==> src/rtl/pll_pkg.sv <==
// Shared definitions for the digital PLL blocks: pending-counter width,
// ID phase encoding and the saturating signed accumulator helper.
package pll_pkg;

  localparam int PEND_WIDTH = 4;

  // Two-bit ID phase; bit 1 is the ID output level.
  typedef enum logic [1:0] {
    PH_LOW0  = 2'd0,
    PH_LOW1  = 2'd1,
    PH_HIGH0 = 2'd2,
    PH_HIGH1 = 2'd3
  } phase_e;

  // Add a small signed delta to a signed counter, clamping to +/-limit.
  function automatic logic signed [PEND_WIDTH-1:0] sat_add(
    input logic signed [PEND_WIDTH-1:0] value,
    input int                           delta,
    input int                           limit
  );
    int sum;
    sum = int'(value) + delta;
    if (sum > limit) begin
      sum = limit;
    end else if (sum < -limit) begin
      sum = -limit;
    end
    return PEND_WIDTH'(sum);
  endfunction

endpackage

==> src/rtl/id_counter_divide_by_n.sv <==
// DivideByN: counts rising edges of the corrected ID wave and produces the
// phase-detector feedback wave. The ratio is latched at reset and at each
// wrap so a new divider value never truncates a divide cycle in flight.
module divide_by_n #(
  parameter int DIV_WIDTH = 8
) (
  input  logic                 clk_i,
  input  logic                 reset_i,
  input  logic                 rise_i,
  input  logic [DIV_WIDTH-1:0] divider_i,
  output logic                 div_out_o
);

  logic [DIV_WIDTH-1:0] count;
  logic [DIV_WIDTH-1:0] count_next;
  logic [DIV_WIDTH-1:0] nlat;
  logic [DIV_WIDTH-1:0] nlat_next;

  // Ratios below 2 cannot produce a two-level wave, so they run as 2.
  function automatic logic [DIV_WIDTH-1:0] norm_ratio(input logic [DIV_WIDTH-1:0] ratio);
    return (ratio < DIV_WIDTH'(2)) ? DIV_WIDTH'(2) : ratio;
  endfunction

  // Next count and ratio on each ID rising edge; wrap reloads the ratio.
  always_comb begin
    // NOTE: every combinational output gets a default first so no path leaves
    // it unassigned, which would otherwise infer a latch.
    count_next = count;
    nlat_next  = nlat;
    if (rise_i) begin
      if (count == nlat - DIV_WIDTH'(1)) begin
        count_next = '0;
        nlat_next  = norm_ratio(divider_i);
      end else begin
        count_next = count + DIV_WIDTH'(1);
      end
    end
  end

  // Register count, latched ratio and the output level derived from them.
  always_ff @(posedge clk_i) begin
    if (reset_i) begin
      count     <= '0;
      nlat      <= norm_ratio(divider_i);
      div_out_o <= 1'b0;
    end else begin
      // NOTE: sequential state uses non-blocking assignments so every register
      // samples pre-edge values regardless of statement order.
      count     <= count_next;
      nlat      <= nlat_next;
      div_out_o <= (count_next >= (nlat_next >> 1));
    end
  end

endmodule

==> src/rtl/id_counter.sv <==
// Increment/decrement counter: turns the ID tick stream into a nominal /4
// wave, shortens or stretches one period per pending loop-filter correction,
// and feeds the corrected wave through DivideByN to the phase detector.
module id_counter
  import pll_pkg::*;
#(
  parameter int DIV_WIDTH = 8,
  parameter int PEND_MAX  = 3
) (
  input  logic                  clk_i,
  input  logic                  reset_i,
  input  logic                  idClkEn_i,
  input  logic                  carry_i,
  input  logic                  borrow_i,
  input  logic [DIV_WIDTH-1:0]  divider_i,
  output logic                  idOut_o,
  output logic                  divOut_o,
  output logic                  adjusted_o,
  output logic [PEND_WIDTH-1:0] pending_o
);

  phase_e                       phase;
  phase_e                       phase_next;
  logic                         serviced;
  logic signed [PEND_WIDTH-1:0] pending;
  logic                         do_advance;
  logic                         do_retard;
  logic                         rise;
  int                           pend_delta;

  // Service decision at phase 1 and the resulting next phase and pending delta.
  always_comb begin
    phase_next = phase;
    do_advance = 1'b0;
    do_retard  = 1'b0;
    if (idClkEn_i) begin
      if (phase == PH_LOW1 && !serviced && pending > 0) begin
        do_advance = 1'b1;
        phase_next = PH_HIGH1;
      end else if (phase == PH_LOW1 && !serviced && pending < 0) begin
        do_retard  = 1'b1;
        phase_next = PH_LOW1;
      end else begin
        phase_next = phase_e'(phase + 2'd1);
      end
    end
    // An advance consumes a positive correction, a retard a negative one.
    pend_delta = int'(carry_i) - int'(borrow_i)
               - (do_advance ? 1 : 0) + (do_retard ? 1 : 0);
    rise = idClkEn_i && !phase[1] && phase_next[1];
  end

  // Phase FSM, one-correction-per-period flag, pending counter and strobe.
  always_ff @(posedge clk_i) begin
    // NOTE: reset is synchronous and covers every register; there is no
    // memory here, so nothing is left to power-up state.
    if (reset_i) begin
      phase      <= PH_LOW0;
      serviced   <= 1'b0;
      pending    <= '0;
      adjusted_o <= 1'b0;
    end else begin
      phase <= phase_next;
      if (idClkEn_i && phase == PH_HIGH1) begin
        serviced <= 1'b0;
      end else if (do_advance || do_retard) begin
        serviced <= 1'b1;
      end
      pending    <= sat_add(pending, pend_delta, PEND_MAX);
      adjusted_o <= do_advance || do_retard;
    end
  end

  assign idOut_o   = phase[1];
  assign pending_o = pending;

  divide_by_n #(
    .DIV_WIDTH (DIV_WIDTH)
  ) u_divide_by_n (
    .clk_i     (clk_i),
    .reset_i   (reset_i),
    .rise_i    (rise),
    .divider_i (divider_i),
    .div_out_o (divOut_o)
  );

endmodule

==> config.mk <==
export PLATFORM = ihp-sg13g2
export DESIGN_NAME = id_counter
export DESIGN_NICKNAME = d
export VERILOG_FILES = /design/src/rtl/pll_pkg.sv /design/src/rtl/id_counter_divide_by_n.sv /design/src/rtl/id_counter.sv
export SDC_FILE = /design/constraint.sdc
export NUM_CORES = 1
export LEC_CHECK = 0
export ABC_AREA = 1
export BUFFER_PORTS_ARGS = -buffer_cell sg13g2_buf_2
export CAP_MARGIN = 20
export CELL_PAD_IN_SITES_DETAIL_PLACEMENT = 0
export CELL_PAD_IN_SITES_GLOBAL_PLACEMENT = 1
export CORE_AREA = 18 18 103 106
export DETAILED_ROUTE_END_ITERATION = 8
export DIE_AREA = 0 0 121 124
export HOLD_SLACK_MARGIN = 0.02
export PLACE_DENSITY_LB_ADDON = 0.1
export SYNTH_ARGS = -nofsm -noshare
export SYNTH_HDL_FRONTEND = slang
export SYNTH_SLANG_ARGS = --single-unit
export TNS_END_PERCENT = 100
==> constraint.sdc <==
create_clock -name clk_i -period 1.8 [get_ports clk_i]
set_input_delay 0.27 -clock clk_i [delete_from_list [all_inputs] [get_ports clk_i]]
set_output_delay 0.27 -clock clk_i [all_outputs]
set_load 0.05 [all_outputs]
## Word level (Yosys, flattened, before mapping)

Index checks and enable logic that the tools add are counted.

| operators by class | value |
|---|---|
| $lt $le $gt $ge | 6 |
| reduce and logical (&&, ||, !) cells | 14 |
| equal/unequal tests | 3 |
| add/sub/neg operators | 7 |
| mux-type cells | 18 |

Operator list:

| operator | number |
|---|---|
| 8-bit two-way mux | 6 |
| 8-bit by 1-bit adder with 8-bit output (second input constant) | 1 |
| 8-bit == test | 1 |
| 8-bit by 7-bit greater-or-equal comparator with 1-bit output | 1 |
| 8-bit by 2-bit less-than comparator with 1-bit output (second input constant) | 1 |
| 2-bit two-way mux | 4 |
| 8-bit by 1-bit subtractor with 8-bit output (second input constant) | 1 |
| 1-bit two-way mux | 7 |
| 1-bit logical AND | 6 |
| 4-bit by 4-bit adder with 5-bit output | 1 |
| 5-bit by 3-bit > comparator with 1-bit output (second input constant) | 1 |
| 5-bit by 3-bit less-than comparator with 1-bit output (second input constant) | 1 |
| 3-bit by 2-bit adder with 4-bit output | 1 |
| 4-bit by 1-bit > comparator with 1-bit output (second input constant) | 1 |
| 4-bit by 1-bit less-than comparator with 1-bit output (second input constant) | 1 |
| 4-bit two-way mux | 1 |
| 2-bit nonzero test | 2 |
| 2-bit OR reduction | 2 |
| 2-bit by 2-bit subtractor with 3-bit output | 1 |
| 2-bit by 1-bit adder with 2-bit output (second input constant) | 1 |
| 2-bit by 1-bit == test with 1-bit output (second input constant) | 1 |
| 2-bit == test (second input constant) | 1 |
| 1-bit zero test | 2 |
| 2-bit AND reduction | 1 |
| other kinds (2) | 2 |

| word-level totals | value |
|---|---|
| input port bits | 13 |
| bits in registers | 25 |
| output and inout bits | 7 |

## Longest topological paths before layout

Gate-level depths: netlist (run 1).

| depth | value |
|---|---|
| word-level depth | 12 |
| gate-level depth with buffers | 19 |
| depth with buffers taken out | 19 |

## Hierarchy

A second synthesis (run 1) with hierarchy kept.

| second synthesis, totals | value |
|---|---|
| cells, all modules | 249 |
| area, all modules | 3,224.1 µm² |

By module, submodules not included:

| module | area an instance (µm²) | instances | cells each |
|---|---|---|---|
| divide_by_n | 2,179.0 | 1 | 171 |
| id_counter | 1,045.1 | 1 | 78 |

## Least setup slack after synthesis (run 1)

OpenSTA, ideal clock, no wires.

| path | value |
|---|---|
| path kind | register -> register |
| from | reg pending[2] (netlist: pending_o[2]) |
| to | reg pending[0] (netlist: pending_o[0]) |
| path slack | 0.200 ns |
| arrival | 1.475 ns |
| data required time | 1.676 ns |
| buffers on the path | 0 |
| setup time | 0.124 ns |
| stages on the path, launching flop included | 17 |
| clock period less this slack | 1.600 ns |
| cell sequence | dfrbpq_1 -> nor3_1 -> nor4_1 -> nand2_1 -> nand2_1 -> inv_2 -> nor2_2 -> a21oi_2 -> o21ai_1 -> nand2_1 -> nand2_1 -> nand2b_1 -> nand2_1 -> nand2_1 -> nand2_1 -> nor2b_1 -> nor2_1 |

| between the ends | value |
|---|---|
| word-level cells in the longest chain between the ends | 11 |
| elaborated cells on any way between the ends | 18 |

Ends and longest elaborated chain:

| element | line | text |
|---|---|---|
| from (decl) | id_counter.sv:25 | `logic signed [PEND_WIDTH-1:0] pending;` |
| from (signal assigned) | id_counter.sv:69 | `pending <= sat_add(pending, pend_delta, PEND_MAX);` |
| 4-bit by 1-bit > comparator with 1-bit output / 4-bit by 1-bit less-than comparator with 1-bit output (equally long branches) | id_counter.sv:37, id_counter.sv:40 |  |
| 1-bit logical AND (on tied branches) | id_counter.sv:37, id_counter.sv:40 |  |
| 1-bit two-way mux (on tied branches) | id_counter.sv:37, id_counter.sv:40 |  |
| 1-bit two-way mux (on tied branches) | id_counter.sv:36, id_counter.sv:37 |  |
| 1-bit two-way mux (on tied branches) | id_counter.sv:49, id_counter.sv:36 |  |
| 2-bit by 2-bit subtractor with 3-bit output / 1-bit two-way mux (equally long branches) | id_counter.sv:49 | `- (do_advance ? 1 : 0) + (do_retard ? 1 : 0);` |
| 3-bit by 2-bit adder with 4-bit output | id_counter.sv:49 |  |
| 4-bit by 4-bit adder with 5-bit output * | pll_pkg.sv:22 | `sum = int'(value) + delta;` |
| 5-bit by 3-bit less-than comparator with 1-bit output | pll_pkg.sv:25 | `end else if (sum < -limit) begin` |
| 4-bit two-way mux | pll_pkg.sv:25 |  |
| 2-bit two-way mux * | pll_pkg.sv:23 | `if (sum > limit) begin` |

Mark *: on every way between the ends. The rest lies on a longest branch, timed or not.
A chain may end at the register's enable or synchronous reset.

## Worst setup path in the final report (run 1)

| path | value |
|---|---|
| from | reg u_divide_by_n.nlat[1] |
| to | reg u_divide_by_n.div_out_o |

| between the ends | value |
|---|---|
| word-level cells in the longest chain between the ends | 5 |
| elaborated cells on any way between the ends | 7 |

Ends and longest elaborated chain:

| element | line | text |
|---|---|---|
| from (decl) | id_counter_divide_by_n.sv:16 | `logic [DIV_WIDTH-1:0] nlat;` |
| from (signal assigned) | id_counter_divide_by_n.sv:44 | `nlat <= norm_ratio(divider_i);` |
| from (signal assigned) | id_counter_divide_by_n.sv:50 | `nlat <= nlat_next;` |
| 8-bit by 1-bit subtractor with 8-bit output | id_counter_divide_by_n.sv:31 | `if (count == nlat - DIV_WIDTH'(1)) begin` |
| 8-bit == test | id_counter_divide_by_n.sv:31 |  |
| 8-bit two-way mux | id_counter_divide_by_n.sv:31 |  |
| 8-bit two-way mux | id_counter_divide_by_n.sv:30 | `if (rise_i) begin` |
| 8-bit by 7-bit greater-or-equal comparator with 1-bit output * | id_counter_divide_by_n.sv:51 | `div_out_o <= (count_next >= (nlat_next >> 1));` |
| to (signal assigned) | id_counter_divide_by_n.sv:51 |  |
| to (decl) | id_counter_divide_by_n.sv:11 | `output logic div_out_o` |

Mark *: on every way between the ends. The rest lies on a longest branch, timed or not. The select of a mux whose other input is x is not followed.

==> metrics.md, run 1 <==
| Metric | Value |
|---|---|
| First-pass GRT wire length | around 8800 um |
| Critical Path RT | about 1.9 ns |
| Number of global-route vias before repair | ~1.6k |
| Die area | 0.0150 mm^2 |
| Share of total power in sequential cells | between 50 and 60% |
| Clock Latency Late Sink | approximately 0.2 ns |
| CTS Buf Count | 5 |
| FILL cells | around 470 |
| Clk pwr share | 14.6% |
| Fin Setup TNS | 0 ns |
| Status | finished clean |
| Via count | roughly 1.6k |
| Fin nets | roughly 330 |
| Remaining DRCs | 0 |
| Final Max Tran Viols | 0 |
| Period minus WS final | ~1.7 ns |
| Core Area | roughly 0.0073 mm^2 |
| Mapped cell area | 0.00316 mm^2 |
| Startpoint Class | flip-flop |
| Root Driver | buf_4 |
| Comb pwr share | roughly 31% |
| Initial DRC Count | 68 |
| Htree depth | 2 |
| Per-cell routed wire length | around 18 um |
| Critical Path Fanout Max | 8 |
| Share of cells above drive strength 1 | roughly 16% |
| P_int | roughly 1100 uW |
| Switching share of power | around 30% |
| Sw power | approximately 470 uW |
| Final period util | between 90% and 100% |
| Total power | between 1500 and 2000 uW |
| I/O pin count | 20 |
| Initial antenna violation count | 0 |
| Post-route cell area | approximately 0.0037 mm^2 |
| Chip Width | about 120 um |
| Number of port buffers | 19 |
| Area of the multi-input gates | 0.00171 mm^2 |
| # clock sinks | 25 |
| Tap cells | 0 |
| Worst-case vdd ir drop | 7.80 mV |
| Drt first pass iters | 3 |
| CTS tree | done |
| Antenna Nets Post-Route | 0 |
| Largest net degree at the start of global routing | 9 |
| Hold Crit Class | in -> reg |
| Clock Skew | between 0.006 and 0.007 ns |
| RePlAce Congestion | between 0.4 and 0.5 |
| Commonest cells after routing, fill and taps aside | nand2_1, inv_1, nor2_1 |
| Average cell area after synthesis | 12.3 um^2 |
| Antenna diode count | 0 |
| Synth cell types | 27 |
| Hold violation total from the final report | 0 |
| Clock Path Buffers | 2 |
| Area Growth Syn to Fin | 17.5% |
| Dpl hpwl | between 4000 and 5000 um |
| DP Area | roughly 0.0036 mm^2 |
| YS warnings | 1 |
| Clock transition at path regs | 0.05 ns |
| Fmax | slightly above 600 MHz |
| Max-Cap Viols | 0 |
| Max-fanout violation count | 0 |
| FP Rows | 23 |
| CP arrival | approximately 1.7 ns |
| Leak pwr | about 0.23 uW |
| Seq/Total Area, Yosys | 38.8% |
| Synthesis-stage register bit count | 25 |
| Worst slew pin tran | between 0.15 and 0.2 ns |
| FF+latch area | between 0.001 and 0.0015 mm^2 |
| Die Height | about 120 um |
| Final setup viols | 0 |
| Starting Density | a little over two fifths |
| Pwr Density | ~430 mW/mm^2 |
| Commonest non-fill, non-tap cell in the layout | nand2_1 |
| Total grt overflow | 0 |
| Worst slew margin | approximately 93% |
| Post-Synthesis Cells | roughly 260 |
| Post-Route WL | approximately 5500 um |
| Via density | around 5 |
| CP Class | reg -> reg |
| Crit. End Element | flip-flop |
| GR Util All Layers | under 10% |
[cell families (layout without fill, tap and decap cells)]
group                     after synthesis  after routing  synth area share, %
other                                   1             25                0.230
AOI/OAI and AO/OA                      34             34                 10.5
xor gates and xnor gates               13             13                 5.97
DFF                                    25             25                 38.8
and+or+nand+nor                       144            144                 36.9
buffers and inverters                  39             75                 7.64
[area by class of cell]
type                            count  area share [%]
Inverter                           36            5.48
Tie cell                           25            4.89
Multi-Input combinational cell    191            46.1
Clock inverter                      3           0.440
Sequential cell                    25            33.1
Clock buffer                        5            1.96
Timing Repair Buffer               31            8.12
[worst max-delay path: stages (launching register included)]
cell and delay, ns:
dfrbpq_2 0.21, nor2_2 0.10, nand2_1 0.09, nand3_1 0.06, nand2_1 0.05, nor2_1 0.09
nand3_1 0.17, nor2_2 0.10, nand2_2 0.12, buf_4 0.12, nor2_1 0.08, a21oi_2 0.04
nor2_1 0.08, nor2_2 0.05, nand2_1 0.04, nand2_1 0.05, nand2_2 0.04, a21oi_2 0.05
[final timing paths]
check	from	end	slack [ns]	cells after the start
worst max-delay path	u_divide_by_n.nlat[1]$_DFF_P_	u_divide_by_n.div_out_o$_SDFF_PP0_	0.15	17
worst min-delay path	reset_i	u_divide_by_n.div_out_o$_SDFF_PP0_	0.22	2
worst max register to register	u_divide_by_n.nlat[1]$_DFF_P_	u_divide_by_n.div_out_o$_SDFF_PP0_	0.15	17
worst min register to register	serviced$_SDFFE_PP0P_	serviced$_SDFFE_PP0P_	0.33	2
[power groups by stage]
stage | logic, uW | clock network (uW) | registers, uW
2_1_floorplan | 315 | 0 | 938
3_3_place_gp | 491 | 0 | 881
3_5_place_dp | 491 | 0 | 881
4_1_cts | 494 | 247 | 870
5_1_grt | 556 | 270 | 877
6_report | 495 | 233 | 871
[layer usage]
layer / vias up / part of all wire [%] / track usage [%] / wire [um]
Metal1: 919 / - / - / -
Metal4: 0 / 0.56 / 0 / 31
Metal3: 4 / 42 / 8.52 / 2340
Metal5: - / 0 / 0 / 0
Metal2: 657 / 57 / 13.0 / 3170
[metrics by stage]
| step | instances | hold slack, ns | setup WS (ns) | util [%] |
|---|---|---|---|---|
| after floorplan | 280 | 0.284 | 0.200 | - |
| after global placement | 305 | 0.303 | 0.115 | 48.5 |
| after detailed placement | 305 | 0.307 | 0.0936 | 48.5 |
| after CTS | 313 | 0.213 | 0.131 | 49.8 |
| after global routing | 316 | 0.207 | -0.0140 | 50.5 |
| final | 316 | 0.221 | 0.150 | 50.5 |
[registers in the layout, summed over array words and instances (netlist names)]
name / cells
pending_o: 4
u_divide_by_n.div_out_o: 1
u_divide_by_n.nlat: 8
phase: 2
u_divide_by_n.count: 8
serviced: 1
adjusted_o: 1
[cell usage after synthesis]
cell	n	area, um^2
nand2_1	62	450
nor2_1	36	261
inv_1	33	180
dfrbpq_1	25	1220
nand3_1	18	163
a21oi_1	15	136
o21ai_1	13	118
xnor2_1	9	131
nand2_2	5	54.4
nor2_2	5	54.4
nand2b_1	4	36.3
nor3_1	4	36.3
xor2_1	4	58.1
a21oi_2	3	43.5
inv_2	3	21.8
nor2b_1	3	27.2
a22oi_1	2	21.7
nand4_1	2	21.8
nor4_1	2	21.8
a21o_1	1	12.7
and2_1	1	9.07
buf_1	1	7.26
buf_2	1	9.07
buf_8	1	23.6
nand3b_1	1	12.7
nor3_2	1	16.3
tiehi	1	7.26
[repair_timing]
action,4_1_cts,5_1_grt
setup buffers,0,3
resized for setup,0,8
hold buffers,0,0
setup endpoints to repair,0,3
Note: power is estimated with default switching activity, not from simulation.
==> run 2, diff against run 1 <==
- CELL_PAD_IN_SITES_DETAIL_PLACEMENT: 0 -> not set
- CELL_PAD_IN_SITES_GLOBAL_PLACEMENT: 1 -> not set
- PLACE_DENSITY_LB_ADDON: 0.1 -> not set
==> run 2 against run 1 <==
Net effect:
- non-clock buffer count is 1 lower
- largest power group unchanged
- first-iteration DRC count is 7.4% higher
- cell count is 0.32% lower
- worst hold slack better by 0.010 ns
- clock power hardly changed
- clock skew is 0.0012 ns higher
- sequential cell count stayed put
==> metrics.md, run 2 (synthesis gave the netlist of run 1 again) <==
| Metric | Value |
|---|---|
| Status | finished clean (unchanged) |
| Remaining DRCs | 0 (unchanged) |
| CTS Buf Count | 5 (unchanged) |
| Starting Density | 43.0% (unchanged) |
| Antenna diode count | 0 (unchanged) |
| Total power | 1600 uW (about the same) |
| Post-cts hold buffer count | 0 (unchanged) |
| Final Max Tran Viols | 0 (unchanged) |
| GR Util All Layers | 5.21% (was 5.27%) |
| Final period util | 92.3% (was 91.7%) |
| Tap cells | 0 (unchanged) |
| Sw power | 473 uW (was 472 uW) |
| Largest net degree at the start of global routing | 9 (unchanged) |
| Number of global-route vias before repair | 1586 (was 1587) |
| First-pass GRT wire length | 8770 um (was 8820 um) |
| Total grt overflow | 0 (unchanged) |
| Number of port buffers | 19 (unchanged) |
| Critical Path Fanout Max | 5 (was 8) |
| Drt first pass iters | 4 (was 3) |
| Fin Setup TNS | 0 ns (unchanged) |
| Core Area | 0.00734 mm^2 (unchanged) |
| Setup slack after layout | 0.138 ns (was 0.150 ns) |
| CTS tree | done (unchanged) |
| Routed wl Metal4 | 46 um (was 31 um) |
| Share of cells above drive strength 1 | 15.2% (was 16.1%) |
| Chip Width | 121 um (unchanged) |
| Critical Path RT | 1.87 ns (was 1.88 ns) |
| Fin nets | 327 (was 328) |
| Max-fanout violation count | 0 (unchanged) |
| Area Growth Syn to Fin | 15.7% (was 17.5%) |
| Die Height | 124 um (unchanged) |
| # clock sinks | 25 (unchanged) |
| Via density | 4.98 (was 5.00) |
| RePlAce Congestion | 0.484 (was 0.473) |
| Htree depth | 2 (unchanged) |
| Via count | 1568 (was 1580) |
| Initial DRC Count | 73 (was 68) |
| Metal3 routed WL | 2260 um (was 2340 um) |
| Commonest non-fill, non-tap cell in the layout | nand2_1 (unchanged) |
| Hold endpoint | pending_o[2]$_SDFF_PP0_ (was u_divide_by_n.div_out_o$_SDFF_PP0_) |
| Crit path cell chain | inv_1, nand4_1, buf_2, nand3_1, nor2_2, nand2_2, inv_1, nand3_1, nor2_2, nand2_1, a21o_1, nor2_1, a21oi_1, a21oi_2 (was nor2_2, nand2_1, nand3_1, nand2_1, nor2_1, nand3_1, nor2_2, nand2_2, buf_4, nor2_1, a21oi_2, nor2_1, nor2_2, nand2_1, nand2_1, nand2_2, a21oi_2) |
| RR Endpoint | u_divide_by_n.div_out_o$_SDFF_PP0_ (unchanged) |
| Commonest cells after routing, fill and taps aside | nand2_1, inv_1, nor2_1 (unchanged) |
| Period minus WS final | 1.66 ns (was 1.65 ns) |
| CP Class | reg -> reg (unchanged) |
| Switching share of power | 29.7% (was 29.5%) |
| Per-cell routed wire length | 17.1 um (was 17.5 um) |
| CP arrival | 1.74 ns (was 1.73 ns) |
| Die area | 0.0150 mm^2 (unchanged) |
| CP max stage delay | 0.23 ns (was 0.21 ns) |
| FP Rows | 23 (unchanged) |
| Hold Crit Class | in -> reg (unchanged) |
| Routed Metal2 length | 3100 um (was 3170 um) |
| Root Driver | buf_4 (unchanged) |
| Hold violation total from the final report | 0 (unchanged) |
| Hold Path Stages | 2 (unchanged) |
| Slowest CP cell | dfrbpq_1 (was dfrbpq_2) |
| Max-Cap Viols | 0 (unchanged) |
| Share of total power in sequential cells | 54.4% (was 54.5%) |
| Hold_sp | reset_i (unchanged) |
| Worst slew margin | 90.0% (was 92.8%) |
| Clock Path Buffers | 2 (unchanged) |
| Crit. End Element | flip-flop (unchanged) |
| Fmax | 602 MHz (was 606 MHz) |
| Clk pwr share | 14.8% (was 14.6%) |
| Worst-case vdd ir drop | 5.85 mV (was 7.80 mV) |
| Leak pwr | 0.239 uW (was 0.235 uW) |
| P_int | 1120 uW (was 1130 uW) |
| Worst R2R Path Depth | 14 (was 17) |
| Reg-to-Reg Start | phase[1]$_SDFF_PP0_ (was u_divide_by_n.nlat[1]$_DFF_P_) |
| Pwr Density | 436 mW/mm^2 (was 431 mW/mm^2) |
| Pre-CTS WS | 0.0606 ns (was 0.0936 ns) |
| Initial antenna violation count | 0 (unchanged) |
| Startpoint Class | flip-flop (unchanged) |
| Final setup viols | 0 (unchanged) |
| Dpl hpwl | 4400 um (was 4590 um) |
| RSZ-0062 raised after global routing | true |
| Post-Route WL | 5400 um (was 5540 um) |
| Clock transition at path regs | 0.05 ns (about the same) |
| I/O pin count | 20 (unchanged) |
| Antenna Nets Post-Route | 0 (unchanged) |
| Clock Latency Late Sink | 0.20 ns (about the same) |
| Worst slew pin tran | 0.252 ns (was 0.181 ns) |
| Clock Skew | 0.00725 ns (was 0.00610 ns) |
| R2R setup slack | 0.14 ns (was 0.15 ns) |
| Comb pwr share | 30.8% (was 31.0%) |
-- run 2: changes by cell type in the layout (fill, tap and decap cells not counted), sizes merged --
cell,delta
buf,-1
-- run 2: power by group through the flow --
stage               sequential [uW]  clock, uW  combinational [uW]
detailed placement              879          0                 489
finish                          868        235                 492
CTS                             868        250                 492
global route                    874        272                 550
global placement                880          0                 481
floorplan                       938          0                 315
-- run 2: timing repair --
action,4_1_cts,5_1_grt
resized for setup,0,4
endpoints found under the hold margin,0,0
setup endpoints to repair,0,3
setup buffers,0,3
-- run 2: critical path: cells and delay by family (launching register included) --
kind | cells | cell delay, ns
flops | 1 | 0.23
compound gates | 3 | 0.27
buf+inv | 3 | 0.20
simple gates | 8 | 0.86
-- run 2: per-layer routing --
| layer | track usage, % | part of all wire, % | up-vias |
|---|---|---|---|
| Metal1 | - | - | 918 |
| Metal4 | 0 | 0.85 | 0 |
| Metal5 | 0 | 0 | - |
| Metal3 | 7.99 | 42 | 6 |
| Metal2 | 13.4 | 57 | 644 |
-- run 2: per-stage QoR --
| stage | std cells | instance area, um^2 | utilization, % | hold WS [ns] |
|---|---|---|---|---|
| final | 315 | 3660 | 49.8 | 0.231 |
| after global routing | 315 | 3660 | 49.8 | 0.222 |
| after CTS | 312 | 3620 | 49.2 | 0.222 |
| after detailed placement | 304 | 3530 | 48.0 | 0.308 |
| after floorplan | 280 | 3330 | - | 0.284 |
| after global placement | 304 | 3530 | 48.0 | 0.305 |
-- run 2: final cells by class --
cell class,count,area (um^2)
clock buffers,5,72.6
clock inverters,3,16.3
fillers,466,3690
inverters,36,201
multi-input cells,191,1690
flip-flops and latches,25,1220
tie cells,25,181
repair buffers,30,267
-- run 2: worst max-delay path by stage --
stage                                   from                                 end  slack, ns  cells past startpoint
2_1_floorplan        pending_o[2]$_SDFF_PP0_             pending_o[0]$_SDFF_PP0_       0.20                     16
3_5_place_dp                       idClkEn_i  u_divide_by_n.div_out_o$_SDFF_PP0_       0.06                     14
5_1_grt        u_divide_by_n.nlat[1]$_DFF_P_  u_divide_by_n.div_out_o$_SDFF_PP0_      -0.04                     20
6_report                 phase[1]$_SDFF_PP0_  u_divide_by_n.div_out_o$_SDFF_PP0_       0.14                     14
3_3_place_gp                       idClkEn_i  u_divide_by_n.div_out_o$_SDFF_PP0_       0.06                     14
4_1_cts        u_divide_by_n.nlat[1]$_DFF_P_  u_divide_by_n.div_out_o$_SDFF_PP0_        0.1                     18
